==> config.mk <==
export PLATFORM = asap7
export DESIGN_NAME = text_cursor_writer_flat
export DESIGN_NICKNAME = d
export VERILOG_FILES = /design/src/rtl/text_pkg.sv /design/src/rtl/text_cursor_writer_if.sv /design/src/rtl/text_key_class.sv /design/src/rtl/text_cursor_writer.sv /design/src/flat_wrapper.sv
export SDC_FILE = /design/constraint.sdc
export NUM_CORES = 1
export LEC_CHECK = 0
export BUFFER_PORTS_ARGS = -buffer_cell BUFx4_ASAP7_75t_R
export CAP_MARGIN = 15
export CORE_ASPECT_RATIO = 1.75
export CORE_MARGIN = 1
export CORE_UTILIZATION = 50
export CORNER = TC
export CTS_CLUSTER_SIZE = 16
export DETAILED_ROUTE_END_ITERATION = 7
export GPL_ROUTABILITY_DRIVEN = 0
export PLACE_DENSITY = 0.87
export SLEW_MARGIN = 10
export SYNTH_ARGS = -nofsm -noshare
export SYNTH_HDL_FRONTEND = slang
export SYNTH_SLANG_ARGS = --single-unit
==> constraint.sdc <==
# times in ps, capacitances in fF
create_clock -name clk -period 285 [get_ports clk]
set_input_delay 14.25 -clock clk [delete_from_list [all_inputs] [get_ports clk]]
set_output_delay 14.25 -clock clk [all_outputs]
set_load 0.5 [all_outputs]
==> src/rtl/text_pkg.sv <==
// Shared definitions for the typewriter text path: ASCII control codes,
// the writer FSM states and the key classes produced by text_key_class.
package text_pkg;

  localparam logic [7:0] ASCII_BS    = 8'h08;
  localparam logic [7:0] ASCII_LF    = 8'h0A;
  localparam logic [7:0] ASCII_CR    = 8'h0D;
  localparam logic [7:0] ASCII_ESC   = 8'h1B;
  localparam logic [7:0] ASCII_SPACE = 8'h20;
  localparam logic [7:0] ASCII_TILDE = 8'h7E;

  typedef enum logic [1:0] {
    IDLE,
    EMIT,
    CLEAR
  } state_e;

  typedef enum logic [2:0] {
    KEY_PRINT,
    KEY_BS,
    KEY_NEWLINE,
    KEY_CLEAR,
    KEY_OTHER
  } key_class_e;

endpackage

==> src/rtl/text_cursor_writer_if.sv <==
// Key handshake plus RAM write side of the text cursor writer.
// master = key source / RAM side, slave = the writer block.
interface text_cursor_writer_if #(
  parameter int ADDR_W = 6,
  parameter int DATA_W = 8
);

  logic              key_valid;
  logic [DATA_W-1:0] key_data;
  logic              key_ready;
  logic              we;
  logic [ADDR_W-1:0] write_address;
  logic [DATA_W-1:0] d;
  logic [ADDR_W-1:0] cursor;
  logic              busy;

  modport master (
    output key_valid, key_data,
    input  key_ready, we, write_address, d, cursor, busy
  );

  modport slave (
    input  key_valid, key_data,
    output key_ready, we, write_address, d, cursor, busy
  );

endinterface

==> src/rtl/text_key_class.sv <==
// Combinational ASCII key classifier; shared by the writer and any later
// echo/logging stage. ESC is always reported as KEY_CLEAR; whether it does
// anything is up to the consumer.
module text_key_class
  import text_pkg::*;
#(
  parameter int DATA_W = 8
) (
  input  logic [DATA_W-1:0] key_data_i,
  output key_class_e        key_class_o
);

  // Map the raw key code onto one of the five classes.
  always_comb begin
    // NOTE: default first so every path assigns the output and no latch is inferred.
    key_class_o = KEY_OTHER;
    if (key_data_i >= DATA_W'(ASCII_SPACE) && key_data_i <= DATA_W'(ASCII_TILDE)) begin
      key_class_o = KEY_PRINT;
    end else if (key_data_i == DATA_W'(ASCII_BS)) begin
      key_class_o = KEY_BS;
    end else if (key_data_i == DATA_W'(ASCII_CR) || key_data_i == DATA_W'(ASCII_LF)) begin
      key_class_o = KEY_NEWLINE;
    end else if (key_data_i == DATA_W'(ASCII_ESC)) begin
      key_class_o = KEY_CLEAR;
    end
  end

endmodule

==> src/rtl/text_cursor_writer.sv <==
// Text cursor writer: turns accepted key codes into single-cycle writes to
// the character RAM and tracks the cursor for the display overlay.
// Optional feature: define TEXT_CURSOR_WRITER_CLEAR_EN to make ESC sweep the
// whole buffer with spaces (CLEAR state); undefined, ESC is ignored and busy
// is tied low.
module text_cursor_writer
  import text_pkg::*;
#(
  parameter int ADDR_W = 6,
  parameter int DATA_W = 8,
  parameter int COLS   = 16
) (
  input  logic                  clk,
  input  logic                  reset,
  text_cursor_writer_if.slave   bus
);

  localparam logic [ADDR_W-1:0] COL_MASK = ADDR_W'(COLS - 1);
  localparam logic [ADDR_W-1:0] ROW_STEP = ADDR_W'(COLS);

  state_e            state_q;
  logic [ADDR_W-1:0] cursor_q;
  logic [ADDR_W-1:0] addr_q;
  logic [DATA_W-1:0] data_q;
  logic              we_q;

  key_class_e        key_class;
  logic              accept;
  logic [ADDR_W-1:0] cursor_nl_d;

  text_key_class #(.DATA_W(DATA_W)) u_key_class (
    .key_data_i  (bus.key_data),
    .key_class_o (key_class)
  );

  assign accept = bus.key_valid && (state_q == IDLE);

  // Start of the next row; a COLS-wide step past the last row wraps to 0.
  always_comb begin
    cursor_nl_d = (cursor_q & ~COL_MASK) + ROW_STEP;
  end

  // FSM with registered write outputs and cursor.
  always_ff @(posedge clk or posedge reset) begin
    // NOTE: every register here, including the write port outputs, takes a
    // known value on reset; the RAM itself is outside and is never reset.
    if (reset) begin
      state_q  <= IDLE;
      cursor_q <= '0;
      addr_q   <= '0;
      data_q   <= '0;
      we_q     <= 1'b0;
    end else begin
      // NOTE: non-blocking assignments so all registers update from the
      // same pre-edge values.
      unique case (state_q)
        IDLE: begin
          we_q <= 1'b0;
          if (accept) begin
            unique case (key_class)
              KEY_PRINT: begin
                state_q  <= EMIT;
                we_q     <= 1'b1;
                addr_q   <= cursor_q;
                data_q   <= bus.key_data;
                cursor_q <= cursor_q + ADDR_W'(1);
              end
              KEY_BS: begin
                // Backspace at the origin is swallowed without a write.
                if (cursor_q != '0) begin
                  state_q  <= EMIT;
                  we_q     <= 1'b1;
                  addr_q   <= cursor_q - ADDR_W'(1);
                  data_q   <= DATA_W'(ASCII_SPACE);
                  cursor_q <= cursor_q - ADDR_W'(1);
                end
              end
              KEY_NEWLINE: begin
                cursor_q <= cursor_nl_d;
              end
`ifdef TEXT_CURSOR_WRITER_CLEAR_EN
              KEY_CLEAR: begin
                // The write address doubles as the sweep counter.
                state_q  <= CLEAR;
                we_q     <= 1'b1;
                addr_q   <= '0;
                data_q   <= DATA_W'(ASCII_SPACE);
                cursor_q <= '0;
              end
`endif
              default: begin
              end
            endcase
          end
        end
        EMIT: begin
          state_q <= IDLE;
          we_q    <= 1'b0;
        end
`ifdef TEXT_CURSOR_WRITER_CLEAR_EN
        CLEAR: begin
          if (addr_q == '1) begin
            state_q <= IDLE;
            we_q    <= 1'b0;
          end else begin
            addr_q  <= addr_q + ADDR_W'(1);
          end
        end
`endif
        default: begin
          state_q <= IDLE;
          we_q    <= 1'b0;
        end
      endcase
    end
  end

  assign bus.key_ready     = (state_q == IDLE);
  assign bus.we            = we_q;
  assign bus.write_address = addr_q;
  assign bus.d             = data_q;
  assign bus.cursor        = cursor_q;
`ifdef TEXT_CURSOR_WRITER_CLEAR_EN
  assign bus.busy          = (state_q == CLEAR);
`else
  assign bus.busy          = 1'b0;
`endif

endmodule

==> src/flat_wrapper.sv <==
// flat-port wrapper written by rule: the top's interface ports become plain ports
module text_cursor_writer_flat import text_pkg::*;
#(
  parameter int ADDR_W = 6,
  parameter int DATA_W = 8,
  parameter int COLS   = 16
)
  (clk, reset, bus_key_valid, bus_key_data, bus_key_ready, bus_we, bus_write_address, bus_d, bus_cursor, bus_busy);
  text_cursor_writer_if #(.ADDR_W(ADDR_W), .DATA_W(DATA_W)) bus_i ();
  input  logic clk;
  input  logic reset;
  input wire logic [$bits(bus_i.key_valid)-1:0] bus_key_valid;
  input wire logic [$bits(bus_i.key_data)-1:0] bus_key_data;
  output wire logic [$bits(bus_i.key_ready)-1:0] bus_key_ready;
  output wire logic [$bits(bus_i.we)-1:0] bus_we;
  output wire logic [$bits(bus_i.write_address)-1:0] bus_write_address;
  output wire logic [$bits(bus_i.d)-1:0] bus_d;
  output wire logic [$bits(bus_i.cursor)-1:0] bus_cursor;
  output wire logic [$bits(bus_i.busy)-1:0] bus_busy;
  assign bus_i.key_valid = bus_key_valid;
  assign bus_i.key_data = bus_key_data;
  assign bus_key_ready = bus_i.key_ready;
  assign bus_we = bus_i.we;
  assign bus_write_address = bus_i.write_address;
  assign bus_d = bus_i.d;
  assign bus_cursor = bus_i.cursor;
  assign bus_busy = bus_i.busy;
  text_cursor_writer #(.ADDR_W(ADDR_W), .DATA_W(DATA_W), .COLS(COLS)) u_core (.clk(clk), .reset(reset), .bus(bus_i));
endmodule
==> qor.csv, run 1 <==
stage,metric,value,unit
clock_network,# clock sinks,22,
timing,RSZ-0062 raised after global routing,false,
floorplan,Die X,6.87,µm
route,DR WL/cell,1.35,µm
logic_synthesis,area share of the largest cell type after synthesis,0.402,
logic_synthesis,ys flop type,DFFASRHQNx1,
timing,Max Freq,3.64,GHz
logic_synthesis,synth warn,1,
power_and_ir_drop,clock share of power,0.098,
logic_synthesis,asr flop ratio synth,1.00,
worst_hold_path,Hold Crit Class,input port to flip-flop,
power_and_ir_drop,internal power,0.000247,W
power_and_ir_drop,sw frac,0.327,
placed_design,I/O Buffers,32,
logic_synthesis,cell taking the most area after synthesis,DFFASRHQNx1,
floorplan,Die Area,72.3,µm²
setup_path,CP Launch Type,flip-flop,
finish,"leading cell type in the layout, fill and taps excluded",BUFx4,
logic_synthesis,Syn Area/Cell,0.131,µm²
setup_path,worst-path fanout max,9,
timing,slew margin rel.,0.429,
timing,clock skew,4.71,ps
clock_network,CTS Buf Count,3,
global_routing,pin count of the biggest net entering global routing,23,
floorplan,CORE AREA,40.2,µm²
status,outcome,"complete, no violations",
floorplan,Row Count,31,
timing,WHS,6.11,ps
clock_network,cts repair resizes,0,
power_and_ir_drop,combinational share of power,0.565,
floorplan,IO Pins,34,
timing,Worst Max-Slew Pin Slew,183,ps
clock_network,Clock transition at path regs,34,ps
timing,minimum clock period,275,ps
placed_design,Post-DP HPWL,316,µm
floorplan,initial core utilization,0.516,
global_routing,grt ovf,0,
power_and_ir_drop,Net Sw Power,0.000120,W
route,vias per std cell,5.62,
setup_path,WS Path Type,flip-flop to flip-flop,
route,routed wire length,380,µm
logic_synthesis,register area share after synthesis,0.402,
finish,synth-to-layout area growth,30.8,%
setup_path,WP data required,319,ps
route,drt first pass iters,3,
timing,final slew viol count,0,
finish,fin nets,232,
setup_path,Critical Path End Type,flip-flop,
power_and_ir_drop,static leakage,20.5,nW
route,Antenna Nets Post-Route,0,
power_and_ir_drop,share of power burned in registers,0.337,
route,initial DRC count,16,
finish,"commonest non-fill, non-tap cells in the layout","BUFx4 (32), INVx1 (27), DFFASRHQNx1 (22), TIEHIx1 (22), BUFx3 (15)",
timing,Tcrit/Tclk final,0.965,
logic_synthesis,"flops & latches, synth",22,
global_routing,first-pass GRT wire length,613,µm
logic_synthesis,"top cells by area, synth","DFFASRHQNx1 (40%), INVx1 (5.7%), OA21x2 (5.4%)",
clock_network,Longest Clk Path Bufs,2,
power_and_ir_drop,power density cells,13500,mW/mm²
floorplan,Die Ht,10.5,µm
clock_network,"Clk Latency, worst-skew pair",47,ps
placed_design,placed insts,276,
clock_network,"Setup Fix Bufs, Post-CTS",0,
logic_synthesis,mapped cell area,20.8,µm²
finish,post-route insts no fill,281,
logic_synthesis,Syn Inst Count,158,
timing,"Setup violations, final",0,
clock_network,CTS root buffer,BUFx2,
logic_synthesis,Yosys cell types,36,
finish,ratio of cells with drive above 1 in the final layout,0.420,
power_and_ir_drop,Peak supply drop,4.31,mV
route,vias after detailed routing,1578,
setup_path,crit path DAT,309,ps
finish,number of antenna repair diodes,0,
global_routing,number of global-route vias before repair,1508,
run,Max-Cap Viols,0,
clock_network,H-tree Lvls,1,
clock_network,CTS Hold Buffers Added,0,
timing,"Hold Vio Cnt, Final",0,
global_routing,Total GRT Usage,0.0642,
route,DRC,0,
clock_network,CTS tree,built,
-- cells in the mapped netlist (3+ instances only) --
library cell,number
OR3x1,11
OR4x1,3
INVx1,27
AO21x1,10
NOR2x1,4
AO32x1,4
BUFx2,3
BUFx3,3
OA211x2,4
AND2x2,9
DFFASRHQNx1,22
NAND2x1,8
AO21x2,4
OA21x2,11
AND3x1,6
XNOR2x2,4
-- per-layer routing --
layer / up-vias / share of wire / track usage / wire length (µm)
M7: - / 0 / 0 / 0
M6: 0 / 0 / 0 / 0
M5: 0 / 0.042 / 0.0239 / 16
M4: 24 / 0.053 / 0.0130 / 20
M3: 71 / 0.57 / 0.157 / 217
M2: 854 / 0.33 / 0.112 / 126
M1: 629 / - / - / -
-- stage by stage --
step	power [W]	setup TNS, ps	area, µm²	util	worst slack, ps
after floorplan	0.000268	-13.3	21.7	-	-5.08
after detailed placement	0.000334	0	26.8	0.665	6.97
after global routing	0.000381	0	27.2	0.675	2.98
final	0.000367	0	27.2	0.675	9.90
after global placement	0.000333	0	26.8	0.665	10.1
after CTS	0.000369	0	27.0	0.671	5.35
-- state kept, by name, indices dropped and copies added, names as in the netlist --
signal,flops
u_core.bus.we,1
u_core.bus.d,8
u_core.bus.write_address,6
u_core.state_q,1
u_core.bus.cursor,6
-- critical path: stages (launching register included) --
cell	delay, ps
DFFASRHQNx1	67
AND4x2	40
AND3x1	29
AO21x2	29
AO21x1	47
AND2x2	33
AO21x1	15
-- layout make-up --
class                   instances  area (µm²)
clock buffers                   3       0.219
fillers                       223        13.1
inverters                      30        1.40
multi-input cells              94        9.81
flip-flops and latches         22        8.34
well taps                      62        1.81
tie cells                      23        1.01
repair buffers                 47        4.58
-- final timing paths --
| kind | startpoint | to | slack [ps] | cells past startpoint |
|---|---|---|---|---|
| worst min register to register | u_core.bus.d[7]$_DFFE_PP0P_ | u_core.bus.d[7]$_DFFE_PP0P_ | 67 | 2 |
| worst max register to register | u_core.bus.cursor[1]$_DFFE_PP0P_ | u_core.bus.cursor[0]$_DFFE_PP0P_ | 10 | 6 |
| max in group asynchronous | reset | u_core.bus.cursor[1]$_DFFE_PP0P_ | 238 | 2 |
| worst min-delay path | bus_key_data[3] | u_core.bus.d[3]$_DFFE_PP0P_ | 6 | 3 |
| worst max-delay path | u_core.bus.cursor[1]$_DFFE_PP0P_ | u_core.bus.cursor[0]$_DFFE_PP0P_ | 10 | 6 |
| min in group asynchronous | reset | u_core.bus.we$_DFF_PP0_ | 16 | 2 |
-- cell families (layout without fill, tap and decap cells) --
group / Yosys count / in the layout / synth area share
and+or+nand+nor: 50 / 50 / 0.235
AOI/OAI and AO/OA: 40 / 40 / 0.207
buffers and inverters: 40 / 80 / 0.121
DFF: 22 / 22 / 0.402
xor gates and xnor gates: 4 / 4 / 0.0309
other: 2 / 23 / 0.00421
-- power by group through the flow --
stage / sequential (W) / combinational [W] / clock, W
6_report: 0.000124 / 0.000208 / 0.0000361
5_1_grt: 0.000125 / 0.000217 / 0.0000387
4_1_cts: 0.000124 / 0.000208 / 0.0000368
3_5_place_dp: 0.000127 / 0.000207 / 0
3_3_place_gp: 0.000127 / 0.000206 / 0
2_1_floorplan: 0.000130 / 0.000138 / 0
No activity file was read; power rests on OpenSTA's default activity.
==> run 2: changes to the inputs <==
--- a/config.mk
+++ b/config.mk
@@ -9,12 +9,13 @@
 export CAP_MARGIN = 15
 export CORE_ASPECT_RATIO = 1.75
 export CORE_MARGIN = 1
-export CORE_UTILIZATION = 50
+export CORE_UTILIZATION = 51
 export CORNER = TC
+export CTS_BUF_LIST = BUFx2_ASAP7_75t_R
 export CTS_CLUSTER_SIZE = 16
 export DETAILED_ROUTE_END_ITERATION = 7
 export GPL_ROUTABILITY_DRIVEN = 0
-export PLACE_DENSITY = 0.87
+export PLACE_DENSITY = 0.88
 export SLEW_MARGIN = 10
 export SYNTH_ARGS = -nofsm -noshare
 export SYNTH_HDL_FRONTEND = slang
==> constraint.sdc (replaced) <==
# times in ps, capacitances in fF
create_clock -name clk -period 285 [get_ports clk]
set_input_delay 57 -clock clk [delete_from_list [all_inputs] [get_ports clk]]
set_output_delay 57 -clock clk [all_outputs]
set_load 0.5 [all_outputs]
==> run 2 against run 1 <==
Effect of this change:
- cell count rose by 3.2%
- register-to-register slack improved by 3 ps
- wire length rose by 1.3%
- die area fell by 1.5%
- non-clock buffer count rose by 11
- clock-buffer cell count did not move
- highest routed layer unchanged
- via count rose by 5.4%
==> qor.csv, run 2 (same netlist as run 1, synthesis figures left out) <==
stage,metric,value,unit,change
status,outcome,"complete, no violations",,
finish,register area,8.34,µm²,unchanged
clock_network,CTS Buf Count,3,,unchanged
timing,worst setup margin,12.4,ps,+2.52 ps
placed_design,I/O Buffers,32,,unchanged
route,M4 wire len,33,µm,+65%
finish,"commonest non-fill, non-tap cells in the layout","BUFx4 (32), INVx1 (27), BUFx3 (24)",,
setup_path,CP Launch Type,flip-flop,,
setup_path,reg-to-reg startpoint,u_core.bus.cursor[2]$_DFFE_PP0P_,,
finish,layout filler cell count,214,,-4.0%
timing,clock skew,3.64,ps,-1.07 ps
global_routing,number of global-route vias before repair,1581,,+4.8%
route,vias per std cell,5.74,,+2.2%
timing,Max Freq,3.67,GHz,+0.92%
global_routing,pin count of the biggest net entering global routing,23,,unchanged
setup_path,Critical Path End Type,flip-flop,,
clock_network,"Setup Fix Bufs, Post-CTS",0,,unchanged
timing,"Hold Vio Cnt, Final",0,,unchanged
placed_design,Post-DP HPWL,320,µm,+1.1%
timing,slew margin rel.,0.428,,-0.00124
setup_path,worst-path fanout max,7,,-2
clock_network,H-tree Lvls,1,,unchanged
setup_path,crit-path max cell delay,67,ps,about the same
setup_path,crit path DAT,300,ps,-9 ps
timing,final slew viol count,0,,unchanged
route,vias after detailed routing,1664,,+5.4%
route,routed wire length,385,µm,+1.3%
power_and_ir_drop,Peak supply drop,5.35,mV,+24%
route,M2 wire length,119,µm,-5.6%
route,DRC,0,,unchanged
placed_design,DP Worst Slack,-26.7,ps,-33.7 ps
clock_network,CTS tree,built,,
clock_network,cts repair resizes,0,,unchanged
clock_network,Longest Clk Path Bufs,2,,unchanged
clock_network,# clock sinks,22,,unchanged
route,Antenna Nets Post-Route,0,,unchanged
route,initial DRC count,33,,+17
setup_path,CP endpoint,u_core.bus.cursor[5]$_DFFE_PP0P_,,
floorplan,Row Count,30,,-3.2%
setup_path,cell depth of the worst setup path,6,,unchanged
route,DR WL/cell,1.33,µm,-1.8%
setup_path,"most used cell, CP",OR4x1,,
timing,minimum clock period,273,ps,-2.52 ps
setup_path,WP data required,313,ps,-6 ps
finish,area of the multi-input gates,9.81,µm²,unchanged
setup_path,worst-path cell chain,BUFx3 -> OR4x1 -> OA211x2 -> OA21x2 -> OR4x1 -> OAI21x1,,
global_routing,Total GRT Usage,0.0708,,+0.00663
global_routing,first-pass GRT wire length,653,µm,+6.5%
timing,WHS,47.7,ps,+41.6 ps
worst_hold_path,hold path start,bus_key_data[3],,
clock_network,Clock transition at path regs,34,ps,about the same
setup_path,CP max stage cell,DFFASRHQNx1,,
setup_path,worst r2r dst,u_core.bus.cursor[5]$_DFFE_PP0P_,,
power_and_ir_drop,power density cells,13100,mW/mm²,-3.0%
setup_path,"reg-to-reg slack, setup",12,ps,+3 ps
setup_path,WS Path Type,flip-flop to flip-flop,,
floorplan,initial core utilization,0.539,,+0.0233
floorplan,Die Ht,10.4,µm,-0.80%
setup_path,CP Launch Point,u_core.bus.cursor[2]$_DFFE_PP0P_,,
route,drt first pass iters,2,,-1
clock_network,CTS root buffer,BUFx2,,
timing,Worst Max-Slew Pin Slew,183,ps,+0.398 ps
route,wire length on M3,207,µm,-4.6%
timing,RSZ-0062 raised after global routing,false,,
clock_network,"Clk Latency, worst-skew pair",46,ps,about the same
timing,Tcrit/Tclk final,0.956,,-0.00884
finish,synth-to-layout area growth,35.7,%,
setup_path,Buf/Inv on CP,1,,+1
floorplan,CORE AREA,38.5,µm²,-4.3%
run,Max-Cap Viols,0,,unchanged
floorplan,Die X,6.82,µm,-0.70%
global_routing,grt ovf,0,,unchanged
timing,"Setup violations, final",0,,unchanged
finish,number of flip-flops under the largest register name,8,,unchanged
setup_path,family with the most delay on the worst path,simple AND/OR/NAND/NOR gates,,
clock_network,CTS Hold Buffers Added,0,,unchanged
floorplan,IO Pins,34,,unchanged
floorplan,Die Area,71.2,µm²,-1.5%
finish,number of antenna repair diodes,0,,unchanged
worst_hold_path,Hold Crit Class,input port to flip-flop,,
finish,ratio of cells with drive above 1 in the final layout,0.448,,+0.0277
setup_path,worst reg2reg path depth,6,,unchanged
finish,"leading cell type in the layout, fill and taps excluded",BUFx4,,
finish,fin nets,243,,+4.7%
power_and_ir_drop,static leakage,22.2,nW,+8.2%
run 2: cell types whose count changed in the layout (fill, tap and decap cells not counted):
cell | before | now
BUFx3 | 15 | 24
BUFx6f | 0 | 2
run 2: power breakdown:
part	internal, W	switching [W]	leakage (nW)
registers	0.000114	0.0000151	3.92
logic	0.000124	0.0000812	18.1
clock network	0.0000110	0.0000251	0.205
run 2: how the worst min path moves through the flow:
stage	slack (ps)	endpoint	cells past startpoint
floorplan	65	u_core.bus.cursor[5]$_DFFE_PP0P_	1
global placement	68	u_core.bus.cursor[5]$_DFFE_PP0P_	1
detailed placement	69	u_core.bus.cursor[5]$_DFFE_PP0P_	1
CTS	47	u_core.bus.d[3]$_DFFE_PP0P_	3
global route	45	u_core.bus.d[3]$_DFFE_PP0P_	3
finish	48	u_core.bus.d[3]$_DFFE_PP0P_	3
run 2: through the flow:
stage / total power [W] / utilization / std cells / TNS, ps / area [µm²]
finish: 0.000370 / 0.732 / 290 / 0 / 28.2
global route: 0.000384 / 0.732 / 290 / 0 / 28.2
CTS: 0.000372 / 0.732 / 290 / 0 / 28.2
detailed placement: 0.000337 / 0.727 / 287 / -228 / 28.0
global placement: 0.000335 / 0.727 / 287 / -198 / 28.0
floorplan: 0.000268 / - / 179 / -13.3 / 21.7
run 2: cell type report:
type | count | area share
timing repair buffer | 58 | 0.201
inverter | 30 | 0.0497
tap | 60 | 0.0621
multi-input combinational | 94 | 0.348
clock buffer | 3 | 0.00776
sequential | 22 | 0.296
tie | 23 | 0.0357
run 2: worst register-to-register path, delay by kind of cell, from the launching register on:
kind                   cells  stage delay [ps]
AO/OA/AOI/OAI              3               70
flip-flops                 1               67
buffers and inverters      1               31
AND/OR/NAND/NOR            2               87
run 2: metal layers:
metal	vias to the layer above	GRT usage	share of wire
M7	-	0	0
M6	0	0	0
M5	0	0.0322	0.062
M4	27	0.0167	0.086
M3	102	0.150	0.54
M2	884	0.144	0.31
M1	651	-	-
==> run 3: changes to the inputs <==
--- a/config.mk
+++ b/config.mk
@@ -7,15 +7,15 @@
 export LEC_CHECK = 0
 export BUFFER_PORTS_ARGS = -buffer_cell BUFx4_ASAP7_75t_R
 export CAP_MARGIN = 15
-export CORE_ASPECT_RATIO = 1.75
 export CORE_MARGIN = 1
-export CORE_UTILIZATION = 51
+export CORE_UTILIZATION = 40
 export CORNER = TC
 export CTS_BUF_LIST = BUFx2_ASAP7_75t_R
 export CTS_CLUSTER_SIZE = 16
 export DETAILED_ROUTE_END_ITERATION = 7
 export GPL_ROUTABILITY_DRIVEN = 0
-export PLACE_DENSITY = 0.88
+export PLACE_DENSITY = 0.74
+export SKIP_LAST_GASP = 1
 export SLEW_MARGIN = 10
 export SYNTH_ARGS = -nofsm -noshare
 export SYNTH_HDL_FRONTEND = slang
==> run 3 against run 2 <==
Effect of this change:
- die area up 19%
- via count down 0.66%
- non-clock buffer count unchanged
- fmax down 1.8%
- largest power group unchanged
- utilization down 17 points
- largest cell class unchanged
==> qor.csv, run 3 (same netlist as run 1, synthesis figures left out) <==
stage,metric,value,unit,change
status,outcome,"complete, no violations",,
timing,clock skew,5.20,ps,+1.56 ps
setup_path,worst-path fanout max,4,,-3
timing,minimum clock period,278,ps,+5.01 ps
power_and_ir_drop,Peak supply drop,2.92,mV,-45%
global_routing,M3 GRT Util,0.120,,-0.0293
global_routing,busiest grt layer,M2,,
timing,Max Freq,3.60,GHz,-1.8%
power_and_ir_drop,power density cells,13600,mW/mm²,+3.2%
timing,worst setup margin,7.40,ps,-5.01 ps
timing,Worst Max-Slew Pin Slew,184,ps,+1.01 ps
clock_network,CTS root buffer,BUFx2,,
clock_network,CTS Buf Count,3,,unchanged
floorplan,Die Ht,9.20,µm,-12%
clock_network,Longest Clk Path Bufs,2,,unchanged
placed_design,Post-DP HPWL,342,µm,+7.0%
floorplan,IO Pins,34,,unchanged
worst_hold_path,Hold Path End,u_core.bus.d[3]$_DFFE_PP0P_,,
route,drt first pass iters,4,,+2
clock_network,H-tree Lvls,1,,unchanged
clock_network,CTS tree,built,,
route,DRC,0,,unchanged
timing,"Setup violations, final",0,,unchanged
finish,synth-to-layout area growth,34.9,%,
setup_path,WP data required,335,ps,+22 ps
finish,layout filler cell count,266,,+24%
power_and_ir_drop,static leakage,22.4,nW,+0.93%
power_and_ir_drop,Pwr Total,0.000380,W,+2.6%
floorplan,initial core utilization,0.415,,-0.124
finish,fin nets,243,,unchanged
setup_path,worst r2r dst,u_core.bus.write_address[5]$_DFFE_PP0P_,,
global_routing,number of global-route vias before repair,1547,,-2.2%
finish,number of flip-flops under the largest register name,8,,unchanged
setup_path,crit path DAT,328,ps,+27 ps
finish,"leading cell type in the layout, fill and taps excluded",BUFx4,,
placed_design,DP Worst Slack,-32.6,ps,-5.87 ps
global_routing,M2 Track Usage GR,0.143,,-0.00122
finish,ratio of cells with drive above 1 in the final layout,0.450,,+0.00239
run,Max-Cap Viols,0,,unchanged
setup_path,CP Launch Type,flip-flop,,
timing,"Hold Vio Cnt, Final",0,,unchanged
route,DR WL/cell,1.47,µm,+10%
worst_hold_path,hold path depth,3,,unchanged
timing,RSZ-0062 raised after global routing,false,,
placed_design,I/O Buffers,32,,unchanged
timing,Tcrit/Tclk final,0.974,,+0.0176
floorplan,CORE AREA,50.0,µm²,+30%
clock_network,cts repair resizes,0,,unchanged
setup_path,Critical Path End Type,flip-flop,,
floorplan,Row Count,26,,-13%
setup_path,worst reg2reg path depth,7,,+1
route,Antenna Nets Post-Route,0,,unchanged
clock_network,CTS Hold Buffers Added,0,,unchanged
worst_hold_path,hold path start,bus_key_data[3],,
global_routing,first-pass GRT wire length,690,µm,+5.7%
worst_hold_path,Hold Crit Class,input port to flip-flop,,
setup_path,WS Path Type,flip-flop to flip-flop,,
timing,final slew viol count,0,,unchanged
clock_network,"Clk Latency, worst-skew pair",48,ps,+2 ps
global_routing,GR Layer Usage M4,0.0181,,+0.00132
route,routed wire length,415,µm,+7.8%
route,vias per std cell,5.84,,+1.8%
clock_network,Clock transition at path regs,39,ps,+5 ps
clock_network,# clock sinks,22,,unchanged
floorplan,Die X,9.20,µm,+35%
setup_path,reg-to-reg startpoint,u_core.bus.cursor[2]$_DFFE_PP0P_,,
route,initial DRC count,34,,+3.0%
floorplan,Die Area,84.7,µm²,+19%
global_routing,Total GRT Usage,0.0617,,-0.00907
global_routing,pin count of the biggest net entering global routing,23,,unchanged
clock_network,"Setup Fix Bufs, Post-CTS",0,,unchanged
setup_path,"reg-to-reg slack, setup",7,ps,-5 ps
route,vias after detailed routing,1653,,-0.66%
timing,slew margin rel.,0.425,,-0.00315
global_routing,grt ovf,0,,unchanged
finish,"commonest non-fill, non-tap cells in the layout","BUFx4 (32), INVx1 (27), BUFx3 (24)",,
finish,number of antenna repair diodes,0,,unchanged
run 3: critical path: stages, from the launching register on:
cell and delay [ps]:
DFFASRHQNx1 77, AND4x2 43, BUFx3 22, INVx1 18, OA21x2 29, OR3x1 28
OA211x2 36, AO21x2 25
run 3: worst max path at each step:
stage	start	endpoint	cells past startpoint
4_1_cts	u_core.bus.cursor[2]$_DFFE_PP0P_	u_core.bus.write_address[5]$_DFFE_PP0P_	7
3_3_place_gp	bus_key_data[5]	u_core.bus.write_address[5]$_DFFE_PP0P_	7
3_5_place_dp	bus_key_data[5]	u_core.bus.write_address[5]$_DFFE_PP0P_	7
5_1_grt	u_core.bus.cursor[2]$_DFFE_PP0P_	u_core.bus.write_address[5]$_DFFE_PP0P_	7
2_1_floorplan	u_core.bus.cursor[3]$_DFFE_PP0P_	u_core.bus.write_address[5]$_DFFE_PP0P_	7
6_report	u_core.bus.cursor[2]$_DFFE_PP0P_	u_core.bus.write_address[5]$_DFFE_PP0P_	7
run 3: per-layer routing:
| layer | wire [µm] | share of wire |
|---|---|---|
| M2 | 172 | 0.41 |
| M3 | 199 | 0.48 |
| M4 | 30 | 0.072 |
| M5 | 13 | 0.031 |
| M6 | 0 | 0 |
| M7 | 0 | 0 |
run 3: cell type report:
type	instances	area [µm²]	area share
Multi-Input combinational cell	94	9.81	0.350
Clock buffer	3	0.219	0.00781
Inverter	30	1.40	0.0500
Tap cell	52	1.52	0.0541
Clock inverter	1	0.0583	0.00208
Timing Repair Buffer	58	5.66	0.202
Tie cell	23	1.01	0.0359
Sequential cell	22	8.34	0.298
run 3: where the power goes:
group	internal [W]	leakage (nW)	switching, W
clock	0.0000119	0.256	0.0000284
sequential	0.000114	3.92	0.0000156
combinational	0.000127	18.2	0.0000825
total	0.000253	22.4	0.000126
run 3: through the flow:
step | hold slack [ps] | area, µm² | utilization | TNS [ps] | std cells
floorplan | 65.2 | 21.7 | - | -13.3 | 179
global placement | 68.8 | 27.7 | 0.554 | -305 | 279
detailed placement | 69.0 | 27.7 | 0.554 | -313 | 279
CTS | 43.4 | 28.0 | 0.560 | 0 | 283
global route | 42.7 | 28.0 | 0.560 | 0 | 283
finish | 44.7 | 28.0 | 0.560 | 0 | 283
